===== config.mk =====
export PLATFORM = ihp-sg13g2
export DESIGN_NAME = fetch_seq
export DESIGN_NICKNAME = d
export VERILOG_FILES = /design/src/rtl/fetch_seq.sv
export SDC_FILE = /design/constraint.sdc
export NUM_CORES = 1
export LEC_CHECK = 0
export BUFFER_PORTS_ARGS = -buffer_cell sg13g2_buf_2
export CORE_ASPECT_RATIO = 2
export CORE_MARGIN = 20
export CORE_UTILIZATION = 25
export DETAILED_ROUTE_END_ITERATION = 16
export RECOVER_POWER = 100
export REMOVE_ABC_BUFFERS = 1
export SLEW_MARGIN = 0
export SYNTH_ARGS = -nofsm -noshare
export SYNTH_HDL_FRONTEND = slang
export SYNTH_SLANG_ARGS = --single-unit

===== constraint.sdc =====
create_clock -name clk -period 1.9 [get_ports clk]
set_input_delay 0.19 -clock clk [delete_from_list [all_inputs] [get_ports clk]]
set_output_delay 0.19 -clock clk [all_outputs]
set_load 0.01 [all_outputs]

===== src/rtl/fetch_seq.sv =====
// fetch_seq: three-phase instruction fetch sequencer (FETCH -> WAIT -> ISSUE).
// It presents the PC to a synchronous program ROM, latches the returned word
// into IR, and holds it while the downstream stage stalls. When the
// instruction retires, the sequencer resolves jumps, conditional branches and
// subroutine call/return through a small return-address stack.
module fetch_seq #(
  parameter logic [11:0] RESET_PC    = 12'h000,
  parameter int          STACK_DEPTH = 8
) (
  input  logic        clk,
  input  logic        rst_n,
  output logic [11:0] prog_addr,
  input  logic [23:0] prog_data,
  input  logic        stall,
  input  logic        z_flag,
  input  logic        cy_flag,
  output logic [23:0] IR,
  output logic        ir_valid,
  output logic [11:0] pc,
  output logic        stk_err
);

  localparam int IDX_W = $clog2(STACK_DEPTH);
  localparam int SP_W  = IDX_W + 1;

  typedef enum logic [1:0] {
    FETCH = 2'd0,
    WAIT  = 2'd1,
    ISSUE = 2'd2
  } state_t;

  // Control-group opcodes, taken from IR[19:12].
  localparam logic [7:0] OP_JMP = 8'd0;
  localparam logic [7:0] OP_JZE = 8'd1;
  localparam logic [7:0] OP_JNE = 8'd2;
  localparam logic [7:0] OP_JCY = 8'd3;
  localparam logic [7:0] OP_RET = 8'd4;
  localparam logic [7:0] OP_BSR = 8'd5;

  state_t            r_state;
  logic [11:0]       r_pc;       // fetch address; doubles as prog_addr
  logic [23:0]       r_ir;
  logic [11:0]       r_ir_pc;    // address of the word now held in IR
  logic              r_valid;
  logic [SP_W-1:0]   r_sp;       // number of occupied stack entries
  logic              r_err;
  logic [11:0]       r_stack [STACK_DEPTH];

  logic              w_is_ctl;
  logic [7:0]        w_op;
  logic [11:0]       w_target;
  logic [11:0]       w_pc_inc;
  logic              w_full;
  logic              w_empty;
  logic [IDX_W-1:0]  w_push_idx;
  logic [IDX_W-1:0]  w_top_idx;
  logic              w_leave;
  logic [11:0]       w_next_pc;
  logic              w_push;
  logic              w_pop;
  logic              w_err_set;

  assign w_is_ctl   = (r_ir[23:19] == 5'b10000);
  assign w_op       = r_ir[19:12];
  assign w_target   = r_ir[11:0];
  // r_pc is unchanged between fetch and retirement, so it is the PC of IR here;
  // the 12-bit add wraps 12'hFFF to 12'h000 naturally.
  assign w_pc_inc   = r_pc + 12'd1;
  assign w_full     = (r_sp == SP_W'(STACK_DEPTH));
  assign w_empty    = (r_sp == '0);
  assign w_push_idx = IDX_W'(r_sp);
  assign w_top_idx  = IDX_W'(r_sp - SP_W'(1));
  // All branch/stack side effects happen on this single edge per instruction,
  // so a stall of any length cannot repeat them.
  assign w_leave    = (r_state == ISSUE) && !stall;

  // Resolve the successor PC and any stack action for the instruction in IR.
  always_comb begin
    // NOTE: every output of this block gets a default first so no path leaves
    // it unassigned, which would otherwise infer a latch.
    w_next_pc = w_pc_inc;
    w_push    = 1'b0;
    w_pop     = 1'b0;
    w_err_set = 1'b0;
    if (w_is_ctl) begin
      case (w_op)
        OP_JMP: w_next_pc = w_target;
        OP_JZE: if (z_flag)  w_next_pc = w_target;
        OP_JNE: if (!z_flag) w_next_pc = w_target;
        OP_JCY: if (cy_flag) w_next_pc = w_target;
        OP_RET: begin
          if (w_empty) begin
            w_err_set = 1'b1;
          end else begin
            w_pop     = 1'b1;
            w_next_pc = r_stack[w_top_idx];
          end
        end
        OP_BSR: begin
          if (w_full) begin
            w_err_set = 1'b1;
          end else begin
            w_push    = 1'b1;
            w_next_pc = w_target;
          end
        end
        default: ;
      endcase
    end
  end

  // Sequencer FSM with all architectural state and registered outputs.
  always_ff @(posedge clk or negedge rst_n) begin
    // NOTE: sequential state uses non-blocking assignments so every register
    // samples pre-edge values regardless of statement order.
    if (!rst_n) begin
      r_state <= FETCH;
      r_pc    <= RESET_PC;
      r_ir    <= 24'h000000;
      r_ir_pc <= RESET_PC;
      r_valid <= 1'b0;
      r_sp    <= '0;
      r_err   <= 1'b0;
    end else begin
      case (r_state)
        FETCH: r_state <= WAIT;
        WAIT: begin
          r_state <= ISSUE;
          r_ir    <= prog_data;
          r_ir_pc <= r_pc;
          r_valid <= 1'b1;
        end
        ISSUE: begin
          if (!stall) begin
            r_state <= FETCH;
            r_valid <= 1'b0;
            r_pc    <= w_next_pc;
            if (w_push)     r_sp <= r_sp + SP_W'(1);
            else if (w_pop) r_sp <= r_sp - SP_W'(1);
            if (w_err_set)  r_err <= 1'b1;
          end
        end
        default: r_state <= FETCH;
      endcase
    end
  end

  // Return-address storage; written only when a BSR retires with room.
  always_ff @(posedge clk) begin
    // NOTE: the stack array is deliberately not reset; r_sp=0 marks every
    // entry invalid, so clearing the storage would only cost reset fan-out.
    if (w_leave && w_push) r_stack[w_push_idx] <= w_pc_inc;
  end

  assign prog_addr = r_pc;
  assign IR        = r_ir;
  assign ir_valid  = r_valid;
  assign pc        = r_ir_pc;
  assign stk_err   = r_err;

endmodule


# --- Word level (Yosys, flattened, before mapping) ---
# Memory sizes are Yosys's and may differ from the RTL's.
# Index checks and enable logic that the tools add are counted.
totals:
  reg_bits: 56
  mem_bits_rw: 96
  wordCells: 59
  mem_count: 1
classes:
  addsub: 3
  eq_ne: 10
  muxes: 25
  bitwise: 1
  reduce_logical: 12
memory_table:
  columns: ["memory", "depth", "word_bits", "rd", "rd_ports_with_merged_regs", "write_ports", "line", "rtl"]
  rows:
  - ["r_stack", 8, 12, 1, 0, 1, "47", "logic [11:0] r_stack [STACK_DEPTH];"]
ops:
  columns: ["op", "n"]
  rows:
  - ["two-way mux 12 bit", 6]
  - ["case mux 12 bit (6 select lines)", 1]
  - ["equality test 8 x 2 -> 1 bit (second input constant)", 2]
  - ["equality test 8 x 3 -> 1 bit (second input constant)", 2]
  - ["adder 12 x 1 -> 12 bit (second input constant)", 1]
  - ["two-way mux 1 bit", 12]
  - ["equality test 8 x 1 -> 1 bit (second input constant)", 1]
  - ["zero test 8 bit", 1]
  - ["two-way mux 4 bit", 2]
  - ["case mux 2 bit (3 select lines)", 1]
  - ["AND reduction 3 bit", 2]
  - ["equality test 5 bit (second input constant)", 1]
  - ["adder 4 x 1 -> 4 bit (second input constant)", 1]
  - ["equality test 4 bit (second input constant)", 1]
  - ["zero test 4 bit", 1]
  - ["case mux 1 bit (2 select lines)", 2]
  - ["AND reduction 2 bit", 2]
  - ["nonzero test 2 bit", 2]
  - ["subtractor 4 x 1 -> 4 bit (second input constant)", 1]
  - ["equality test 2 x 1 -> 1 bit (second input constant)", 1]
  - ["equality test 2 bit (second input constant)", 1]
  - ["logical AND 1 bit", 2]
  - ["zero test 2 bit", 1]
  - ["two-way mux 2 bit", 1]
  - ["3 further kinds", 3]

# --- Logic depth before layout (Yosys ltp) ---
# Gate-level depths: netlist of the first run.
logic_depth:
  depth_word: 7
  mapped_depth: 9
  depth_no_buf: 6

# --- Worst setup path after synthesis of the first run ---
# Ideal clock, no wire load.
synth_path:
  path_type: "register to register"
  start: "register r_ir[19] (netlist: IR[19])"
  end: "memory r_stack[6][6]"
  setup_time_ps: 131
  arrival_ps: 1117
  required_ps: 1769
  setup_slack_ps: 652
  stages_incl_launch_ff: 10
  path_buffers: 3
  synth_period_minus_slack_ps: 1248
  cell_sequence: "dfrbpq_1 nor3_2 nand4_1 buf_4 nor3_2 nand4_1 buf_4 buf_8 nand2_1 o21ai_1"
synth_between:
  elab_chain_len: 6
  elab_cells_between_ends: 7
  cone_classes: "eq/ne (2); mux (4); reduce/logical (1)"
synth_rtl:
  columns: ["element", "line", "rtl"]
  rows:
  - ["start: declaration", "42", "logic [23:0] r_ir;"]
  - ["start signal: assignment", "129", "r_ir <= prog_data;"]
  - ["equality test 8 x 3 -> 1 bit", "86", "case (w_op)"]
  - ["two-way mux 1 bit", "86", null]
  - ["two-way mux 1 bit (*)", "85", "if (w_is_ctl) begin"]
  - ["logical AND 1 bit (*)", "152", "if (w_leave && w_push) r_stack[w_push_idx] <= w_pc_inc;"]
  - ["two-way mux 1 bit (*)", "152", null]
  - ["two-way mux 1 bit (not written as such) (*)", "152", null]
  - ["end: declaration", "47", null]
# Mark *: on every way between the ends. The rest lies on a longest branch, timed or not.

# --- Worst setup path in the final report of the first run ---
layout_path:
  start: "register r_sp[1]"
  end: "register r_pc[10] (netlist: prog_addr[10])"
layout_between:
  elab_chain_len: 5
  elab_cells_between_ends: 8
  cone_classes: "add/sub (1); eq/ne (1); mux (4); reduce/logical (1); memory (1)"
layout_rtl:
  columns: ["element", "line", "rtl"]
  rows:
  - ["start: declaration", "45", "logic [SP_W-1:0] r_sp;"]
  - ["start signal: assignment", "138", "if (w_push) r_sp <= r_sp + SP_W'(1);"]
  - ["start signal: assignment", "139", "else if (w_pop) r_sp <= r_sp - SP_W'(1);"]
  - ["subtractor 4 x 1 -> 4 bit", null, null]
  - ["memory (8 x 12 bit)", null, null]
  - ["two-way mux 12 bit", "92", "if (w_empty) begin"]
  - ["case mux 12 bit (6 select lines) (*)", "86", null]
  - ["two-way mux 12 bit (*)", "85", null]
  - ["end signal: assignment", "137", "r_pc <= w_next_pc;"]
  - ["end: declaration", "41", "logic [11:0] r_pc;"]
# Marked as above.
# A chain may end at the register's enable or synchronous reset.

==> results of run 1 <==
[worst max-delay path, cell delays in order (launching register included)]
cell	delay, ns
dfrbpq_1	0.28
nor2_1	0.32
xnor2_1	0.16
buf_1	0.32
mux2_1	0.25
a22oi_1	0.10
nand2b_1	0.12
a22oi_1	0.06
[layer usage]
layer   vias to the layer above  wire length (um)  track usage (%)
Metal3                      165             11400             7.05
Metal1                     2909                 -                -
Metal2                     2672             15300             14.0
Metal5                        -                 0                0
Metal4                        0              1710            0.280
[layout make-up]
type                       instances  area [um2]  share of cell area [%]
sequential                       152        7450                    44.2
timing repair buffer             171        1320                    7.85
multi-input combinational        437        5030                    29.9
clock buffer                      49        2220                    13.2
tie                               96         697                    4.14
inverter                          12        65.3                   0.388
clock inverter                     8        43.5                   0.259
[registers in the layout, indices dropped and copies added (netlist names)]
name / cells
IR: 24
ir_valid: 1
pc: 12
prog_addr: 12
r_sp: 4
r_stack: 96
r_state: 2
stk_err: 1
[cells in the mapped netlist (6+ instances only)]
cell      number
buf_2         31
o21ai_1      110
nor2b_1        8
a221oi_1       6
nor3_1         7
nand3_1       11
nand4_1       12
buf_4         20
a22oi_1       20
nand2_1      110
buf_1         15
a21oi_1        8
dfrbpq_1     152
xnor2_1       12
inv_1         12
mux2_1        50
nand2b_1       8
a21o_1        11
nor2_1        14
mux4_1        19
[cells by family (layout without fill, tap and decap cells)]
| kind of cell | count (synthesis) | after routing | share of synthesized area, % |
|---|---|---|---|
| compound gates | 155 | 155 | 11.4 |
| simple gates | 197 | 197 | 12.5 |
| flops | 152 | 152 | 56.0 |
| mux | 69 | 69 | 12.3 |
| buf+inv | 80 | 240 | 5.97 |
| xor+xnor | 16 | 16 | 1.75 |
| other cells | 1 | 96 | 0.0546 |
[power breakdown]
group          switching, W  total (W)  internal [W]
Sequential         0.000258    0.00514       0.00488
Clock               0.00133    0.00508       0.00374
Combinational      0.000854    0.00151      0.000652
Total               0.00245     0.0117       0.00928
[cells in the final DEF (no fill, tap or decap), types with 2 or more instances in the layout]
master and count:
buf_2 30, o21ai_1 110, xnor2_1 12, tiehi 96, mux4_1 19, dlygate4sd3_1 2
nand2b_1 8, nor2_1 15, mux2_1 50, nand3b_1 2, dfrbpq_1 152, nand3_1 11
buf_1 138, nor2b_1 8, nor3_2 4, nand4_1 12, inv_1 20, a22oi_1 20
a21o_1 11, or2_1 3, nor4_1 4, nand2_1 112, xor2_1 4, a21oi_1 8
and4_1 2, a221oi_1 6, buf_16 49, nor3_1 8, and2_1 3
[per-stage QoR]
| step | std cells | total power [W] | setup slack, ns | utilization [%] |
|---|---|---|---|---|
| 2_1_floorplan | 697 | 0.00607 | -0.390 | - |
| 3_3_place_gp | 864 | 0.00677 | 0.0785 | 28.0 |
| 3_5_place_dp | 864 | 0.00678 | 0.0881 | 28.0 |
| 4_1_cts | 921 | 0.0119 | 0.0595 | 32.3 |
| 5_1_grt | 925 | 0.0121 | 0.0426 | 32.2 |
| 6_report | 925 | 0.0117 | 0.175 | 32.2 |
[how the worst max path moves through the flow]
stage	start	end	slack (ns)	depth (start not counted)
3_5_place_dp	IR[12]	r_stack[7][5]	0.09	7
6_report	r_sp[1]	prog_addr[10]	0.17	7
2_1_floorplan	r_sp[0]	r_stack[7][0]	-0.39	4
5_1_grt	r_sp[1]	prog_addr[3]	0.04	7
3_3_place_gp	IR[19]	r_stack[6][0]	0.08	7
4_1_cts	IR[19]	r_stack[6][0]	0.06	6
[what timing repair did]
item / CTS / global route
setup buffers: 0 / 2
endpoints found under the setup margin: 0 / 18
resized for setup: 0 / 1
hold buffers: 0 / 2
hold endpoints to repair: 0 / 2
==> flow_summary_export.csv, run 1 <==
group,metric,value,unit
min_path,hold_path_depth,3,
cts,cts.sinks,152,
logic_synthesis,yosys.area.top_type,"dfrbpq_1",
worst_setup_path,critPathCaptureType,"flip-flop",
timing,drv_slew,0,
worst_setup_path,r2r-end,"prog_addr[10]",
detailed_routing,routedWlPerCell,30.8,um
placement,dp_hpwl,22200,um
global_routing,track_usage,5.12,%
worst_setup_path,required,2.07,ns
finish,diodes,0,
job,maxCapViolCount,0,
worst_setup_path,start_kind,"flip-flop",
global_routing,grt_pass1_wl,41800,um
logic_synthesis,netlist_instances,670,
pwr,cellLeakagePower,2330,nW
timing,timing.hold.ws,0.0789,ns
run_status,violations,"fanout limit",
detailed_routing,viasPerCell,6.21,
floorplan,die_h,366,um
logic_synthesis,synth.yosys.seq_area_share,56.0,%
global_routing,grt_pass1_vias,5513,
cts,tritoncts,"done",
run_status,status,"finished, violations left",
timing,fmax,580,MHz
floorplan,die_w,203,um
worst_setup_path,cp_max_fo,8,
timing,skew,0.0189,ns
detailed_routing,drt-pass1-iter-count,5,
detailed_routing,ant_nets,0,
timing,hold_violations,0,
logic_synthesis,syn_area,13300,um2
finish,drive_above_1_share,9.41,%
logic_synthesis,synth.area.top_cells,"dfrbpq_1, o21ai_1, mux2_1",
floorplan,tap_cells,0,
worst_setup_path,cp_data_arrival_time,1.90,ns
global_routing,antenna_found_initial,0,
timing,period_share,90.8,%
floorplan,die_area,74300,um2
logic_synthesis,synthFlopType,"dfrbpq_1",
global_routing,grt_max_degree,17,
floorplan,start_util,25.4,%
timing,final.setup.tns,0,ns
timing,fanout_violations,1,
worst_setup_path,critical_path_class,"flip-flop to flip-flop",
detailed_routing,drtIter0Drc,301,
logic_synthesis,syn_avg_cell_area,19.8,um2
finish,area_growth,26.7,%
floorplan,core,52300,um2
worst_setup_path,reg2regPathDepth,7,
cts,root_buffer,"buf_16",
floorplan,fp-row-count,85,
global_routing,gr-total-overflow,0,
logic_synthesis,yosysTopAreaCellShare,56.0,%
timing,tightest_slew,0.433,ns
pwr,powerDensity,697,nW/um2
timing,max_slew_margin,82.7,%
timing,post-route-min-period,1.73,ns
cts,clk_latency,0.30,ns
logic_synthesis,synth_cell_types,33,
finish,finalInstanceArea,16800,um2
timing,setup_viol,0,
timing,rsz0062_at_grt,"false",
min_path,worstHoldStart,"prog_data[13]",
cts,htreeDepth,5,
finish,fillCellCount,3375,
logic_synthesis,yosysWarnings,1,
pwr,peakVddDrop,6.06,mV
min_path,min_path_type,"input port to flip-flop",
detailed_routing,routed_wl,28500,um
logic_synthesis,synth-seq-cells,152,
worst_setup_path,rrSetupSlack,0.17,ns
finish,final_nets,948,
detailed_routing,drc,0,
worst_setup_path,reg2reg_from,"r_sp[1]",
cts,cts_buffers,49,
min_path,holdPathEnd,"IR[13]",
cts,clkTransAtPathRegs,0.02,ns
detailed_routing,vias,5746,
placement,gp_congestion,0.528,
placement,dpl_cell_area,14600,um2
floorplan,io_pins,79,
cts,cts_max_path_buffers,3,
placement,port_buffers,78,
Power figures use the tool's default switching activity.
==> run 2, diff against run 1 <==
Settings changed: CORE_UTILIZATION 25 to 45, PLACE_DENSITY set to 0.65.
==> run 2 against run 1 <==
Worst setup slack better by 0.036 ns. Sequential share of layout area increased by 1.0 points. Combinational power hardly changed. The flow still finishes with violations (fanout limit). Worst hold slack worse by 0.053 ns. Critical path depth unchanged. Routed wire length down 0.92%. Clock power fell by 29%. Highest routed layer is now Metal5. Non-clock buffer count grew 18.
==> flow_summary_export.csv, run 2 (synthesis gave the netlist of run 1 again) <==
group,metric,value,unit
floorplan,die_w,162,um
min_path,holdPathEnd,"IR[14]",
timing,hold_violations,0,
cts,cts_buffers,49,
worst_setup_path,crit_slowest_cell,"nand4_1",
finish,regMostFlops,"r_stack",
finish,layout_common_cells,"dfrbpq_1, buf_1, nand2_1, o21ai_1, tiehi",
timing,fanout_violations,1,
floorplan,die_h,283,um
floorplan,tap_cells,0,
worst_setup_path,critical-path-top-delay-family,"simple AND/OR/NAND/NOR gates",
cts,tritoncts,"done",
floorplan,die_area,45700,um2
timing,timing.hold.ws,0.0259,ns
timing,tightest_slew,0.430,ns
run_status,violations,"fanout limit",
finish,area_growth,23.8,%
cts,clkTransAtPathRegs,0.03,ns
worst_setup_path,r2r-end,"r_stack[3][3]",
worst_setup_path,required,2.13,ns
cts,cts_max_path_buffers,3,
worst_setup_path,cp_max_fo,8,
detailed_routing,drtIter0Drc,365,
worst_setup_path,reg2regPathDepth,7,
pwr,peakVddDrop,17.3,mV
timing,final.setup.tns,0,ns
run_status,status,"finished, violations left",
timing,setup_viol,0,
min_path,worstHoldStart,"prog_data[14]",
placement,dpl_cell_area,14600,um2
global_routing,track_usage,8.47,%
floorplan,fp-row-count,63,
floorplan,start_util,46.1,%
finish,diodes,0,
global_routing,grt_pass1_vias,5988,
finish,multi_input_area,5030,um2
finish,final_common_cell,"dfrbpq_1",
finish,drive_above_1_share,10.1,%
worst_setup_path,rrSetupSlack,0.21,ns
finish,final_nets,966,
detailed_routing,routed_wl,28200,um
placement,placed_cells,862,
floorplan,core,28800,um2
cts,cts.sinks,152,
worst_setup_path,crit_path_max_incr_delay,0.24,ns
finish,finalInstanceArea,16400,um2
timing,period_share,88.9,%
worst_setup_path,cp_data_arrival_time,1.92,ns
global_routing,grt_max_degree,17,
finish,instances_no_fill,943,
min_path,min_path_type,"input port to flip-flop",
floorplan,io_pins,79,
detailed_routing,ant_nets,0,
global_routing,grt_pass1_wl,43100,um
global_routing,antenna_found_initial,0,
detailed_routing,vias,5940,
detailed_routing,drc,0,
detailed_routing,viasPerCell,6.30,
worst_setup_path,path_cells,"nor2b_1, nand4_1, nor3_1, nand4_1, buf_1, buf_1, o21ai_1",
finish,seq_area,7450,um2
global_routing,gr-total-overflow,0,
worst_setup_path,start_kind,"flip-flop",
worst_setup_path,critPathCaptureType,"flip-flop",
timing,post-route-min-period,1.69,ns
pwr,powerDensity,626,nW/um2
cts,root_buffer,"buf_8",
pwr,power,0.0103,W
finish,fillCellCount,1537,
timing,fmax,592,MHz
finish,largest_reg_flops,96,
job,maxCapViolCount,0,
pwr,cellLeakagePower,876,nW
worst_setup_path,reg2reg_from,"IR[23]",
worst_setup_path,critical_path_class,"flip-flop to flip-flop",
cts,htreeDepth,5,
placement,dp_hpwl,21700,um
timing,drv_slew,0,
timing,rsz0062_at_grt,"false",
detailed_routing,drt-pass1-iter-count,5,
cts,clk_latency,0.37,ns
worst_setup_path,path_buf_inv,2,
min_path,hold_path_depth,2,
placement,gp_congestion,0.540,
placement,port_buffers,78,
worst_setup_path,critPathLaunch,"IR[23]",
timing,skew,0.00879,ns
timing,max_slew_margin,82.9,%
detailed_routing,routedWlPerCell,29.9,um
## run 2: cell types whose count changed in the layout (fill, tap and decap cells not counted), moves of 2 or more
cell / before / now
buf_2: 30 / 34
buf_8: 0 / 34
buf_1: 138 / 131
nand2_1: 112 / 110
buf_16: 49 / 16
dlygate4sd3_1: 2 / 21
nand2_2: 1 / 3
## run 2: worst max-delay path by stage
stage / end / slack, ns / depth (start not counted)
after floorplan: r_stack[7][0] / -0.39 / 4
after global placement: r_stack[4][4] / 0.15 / 8
after detailed placement: r_stack[4][4] / 0.12 / 7
after CTS: r_stack[5][5] / 0.10 / 6
after global routing: r_stack[3][3] / 0.04 / 7
final: r_stack[3][3] / 0.21 / 7
## run 2: worst reg2reg max path, delay by kind of cell (launching register included)
family                 cells  stage delay [ns]
AND/OR/NAND/NOR            4             0.83
buffers and inverters      2             0.41
flip-flops                 1             0.19
AO/OA/AOI/OAI              1             0.13
## run 2: report_power, final
group | internal (W) | switching [W] | total, W
sequential | 0.00488 | 0.000271 | 0.00515
clock | 0.00251 | 0.00112 | 0.00363
combinational | 0.000685 | 0.000834 | 0.00152
## run 2: per-layer routing
layer   up-vias  track usage, %  wire (um)
Metal1     2932               -          -
Metal4        6           0.412       1970
Metal5        -               0         17
Metal2     2763            22.9      14900
Metal3      239            11.8      11400
## run 2: area by class of cell
type                       count  area share, %
clock buffer                  49           9.15
tie                           96           4.24
timing repair buffer         189           10.1
sequential                   152           45.3
multi-input combinational    437           30.6
clock inverter                 8          0.265
inverter                      12          0.397
## run 2: timing repair
action,4_1_cts,5_1_grt
endpoints found under the setup margin,0,12
endpoints found under the hold margin,19,2
hold buffers,19,2
resized for setup,0,1
setup buffers,0,3
## run 2: metrics by stage
| step | setup WS, ns | util [%] |
|---|---|---|
| final | 0.211 | 57.1 |
| after global routing | 0.0421 | 57.1 |
| after CTS | 0.102 | 57.3 |
| after detailed placement | 0.125 | 50.8 |
| after global placement | 0.147 | 50.8 |
| after floorplan | -0.390 | - |
==> run 3, diff against run 2 <==
Settings changed: PLACE_DENSITY 0.65 to 0.75, RECOVER_POWER 100 to not set.
==> run 3 against run 2 <==
The run still ends with fanout limit unresolved. Flip-flop and latch count unchanged. Critical path depth is 1 lower. Cell count grew 0.53%. Combinational power up 7%. Worst hold slack got worse by 0.0092 ns. Register-to-register slack got worse by 0.099 ns. Via count rose by 0.30%. Count of clock-buffer cells in the layout is the same.
==> flow_summary_export.csv, run 3 (synthesis gave the netlist of run 1 again) <==
group,metric,value,unit
cts,root_buffer,"buf_8",
finish,final_common_cell,"dfrbpq_1",
timing,hold_violations,0,
cts,htreeDepth,5,
timing,setup_viol,0,
timing,drv_slew,0,
floorplan,tap_cells,0,
global_routing,gr-total-overflow,0,
worst_setup_path,path_cells,"nor3_2, nand4_1, nor3_2, nand4_1, buf_1, o21ai_1",
global_routing,track_usage,8.02,%
detailed_routing,ant_nets,0,
floorplan,start_util,46.1,%
placement,dpl_cell_area,14700,um2
placement,pre_cts_ws,0.221,ns
worst_setup_path,critPathCaptureType,"flip-flop",
timing,period_share,94.1,%
cts,clkTransAtPathRegs,0.02,ns
run_status,status,"finished, violations left",
placement,dp_hpwl,20100,um
finish,diodes,0,
cts,clk_latency,0.37,ns
timing,post-route-min-period,1.79,ns
finish,layout_common_cells,"dfrbpq_1, nand2_1, o21ai_1",
worst_setup_path,critical-path-top-delay-family,"simple AND/OR/NAND/NOR gates",
detailed_routing,routedWlPerCell,28.6,um
worst_setup_path,reg2reg_from,"IR[19]",
pwr,cellLeakagePower,886,nW
finish,regMostFlops,"r_stack",
floorplan,die_h,283,um
cts,cts_buffers,49,
placement,port_buffers,78,
finish,fin_util,57.4,%
finish,drive_above_1_share,15.0,%
timing,skew,0.00653,ns
finish,final_nets,971,
global_routing,grt_pass1_vias,5829,
min_path,hold_path_depth,2,
min_path,min_path_type,"input port to flip-flop",
global_routing,grt_max_degree,17,
worst_setup_path,cp_data_arrival_time,2.01,ns
worst_setup_path,crit_slowest_cell,"nand4_1",
pwr,peakVddDrop,29.4,mV
worst_setup_path,cp_max_fo,8,
timing,max_slew_margin,85.8,%
worst_setup_path,path_buf_inv,1,
cts,ctsResizeCount,0,
floorplan,die_area,45700,um2
job,maxCapViolCount,0,
global_routing,antenna_found_initial,0,
timing,fanout_violations,1,
timing,fmax,559,MHz
cts,cts.sinks,152,
worst_setup_path,start_kind,"flip-flop",
timing,tightest_slew,0.357,ns
finish,finalInstanceArea,16500,um2
finish,multi_input_area,5040,um2
worst_setup_path,critical_path_class,"flip-flop to flip-flop",
pwr,powerDensity,627,nW/um2
floorplan,core,28800,um2
timing,setup_ws,0.112,ns
detailed_routing,drt-pass1-iter-count,4,
min_path,holdPathEnd,"IR[2]",
worst_setup_path,reg2regPathDepth,6,
finish,largest_reg_flops,96,
detailed_routing,drtIter0Drc,347,
floorplan,die_w,162,um
finish,area_growth,24.4,%
worst_setup_path,rrSetupSlack,0.11,ns
cts,tritoncts,"done",
run_status,violations,"fanout limit",
detailed_routing,viasPerCell,6.28,
worst_setup_path,required,2.13,ns
finish,seq_area,7450,um2
worst_setup_path,r2r-end,"r_stack[6][11]",
worst_setup_path,crit_path_max_incr_delay,0.37,ns
floorplan,io_pins,79,
detailed_routing,drc,0,
cts,cts_max_path_buffers,3,
detailed_routing,routed_wl,27100,um
placement,gp_congestion,0.501,
detailed_routing,vias,5958,
global_routing,grt_pass1_wl,41400,um
floorplan,fp-row-count,63,
min_path,worstHoldStart,"prog_data[2]",
timing,rsz0062_at_grt,"false",
worst_setup_path,critPathLaunch,"IR[19]",
finish,fillCellCount,1452,
run 3: changes by cell type in the layout (fill, tap and decap cells not counted), sizes merged:
cell         before  now
buf             217  225
dlygate4sd3      21   18
run 3: worst register-to-register path, stage by stage, from the launching register on:
cell and delay, ns:
dfrbpq_1 0.21, nor3_2 0.24, nand4_1 0.24, nor3_2 0.21, nand4_1 0.37, buf_1 0.24
o21ai_1 0.14
run 3: stage by stage:
step | hold WS, ns | power (W) | std cells | setup TNS [ns]
final | 0.0167 | 0.0104 | 948 | 0
after CTS | 0.00351 | 0.0104 | 940 | 0
after floorplan | 0.237 | 0.00607 | 697 | -9.99
after detailed placement | 0.251 | 0.00674 | 872 | 0
after global routing | 0.00160 | 0.0107 | 948 | 0
after global placement | 0.246 | 0.00672 | 872 | 0
run 3: what timing repair did:
action / in CTS / in global routing
setup buffers: 0 / 1
hold buffers: 11 / 7
endpoints found under the setup margin: 0 / 1
endpoints found under the hold margin: 11 / 7
run 3: layout make-up:
cell class                 instances  area share [%]
multi-input combinational        437            30.5
tie                               96            4.21
clock inverter                     8           0.263
sequential                       152            45.0
inverter                          12           0.395
clock buffer                      49            9.10
timing repair buffer             194            10.5
run 3: metal layers:
layer	wire, um	up-vias	part of all wire (%)	global-route usage [%]
Metal5	0	-	0	0
Metal4	1700	0	6.3	0.579
Metal3	9720	236	36	9.89
Metal2	15700	2754	58	23.2
Metal1	-	2968	-	-
run 3: power breakdown:
group          switching, W  internal [W]
clock network       0.00110       0.00251
registers          0.000268       0.00488
logic              0.000860      0.000759
total               0.00223       0.00814
run 3: worst max-delay path by stage:
| stage | end | slack (ns) | depth (start not counted) |
|---|---|---|---|
| 6_report | r_stack[6][11] | 0.11 | 6 |
| 5_1_grt | r_stack[6][11] | 0.02 | 6 |
| 4_1_cts | r_stack[6][11] | 0.16 | 6 |
| 2_1_floorplan | r_stack[7][0] | -0.39 | 4 |
| 3_3_place_gp | r_stack[5][1] | 0.28 | 7 |
| 3_5_place_dp | r_stack[6][11] | 0.22 | 6 |
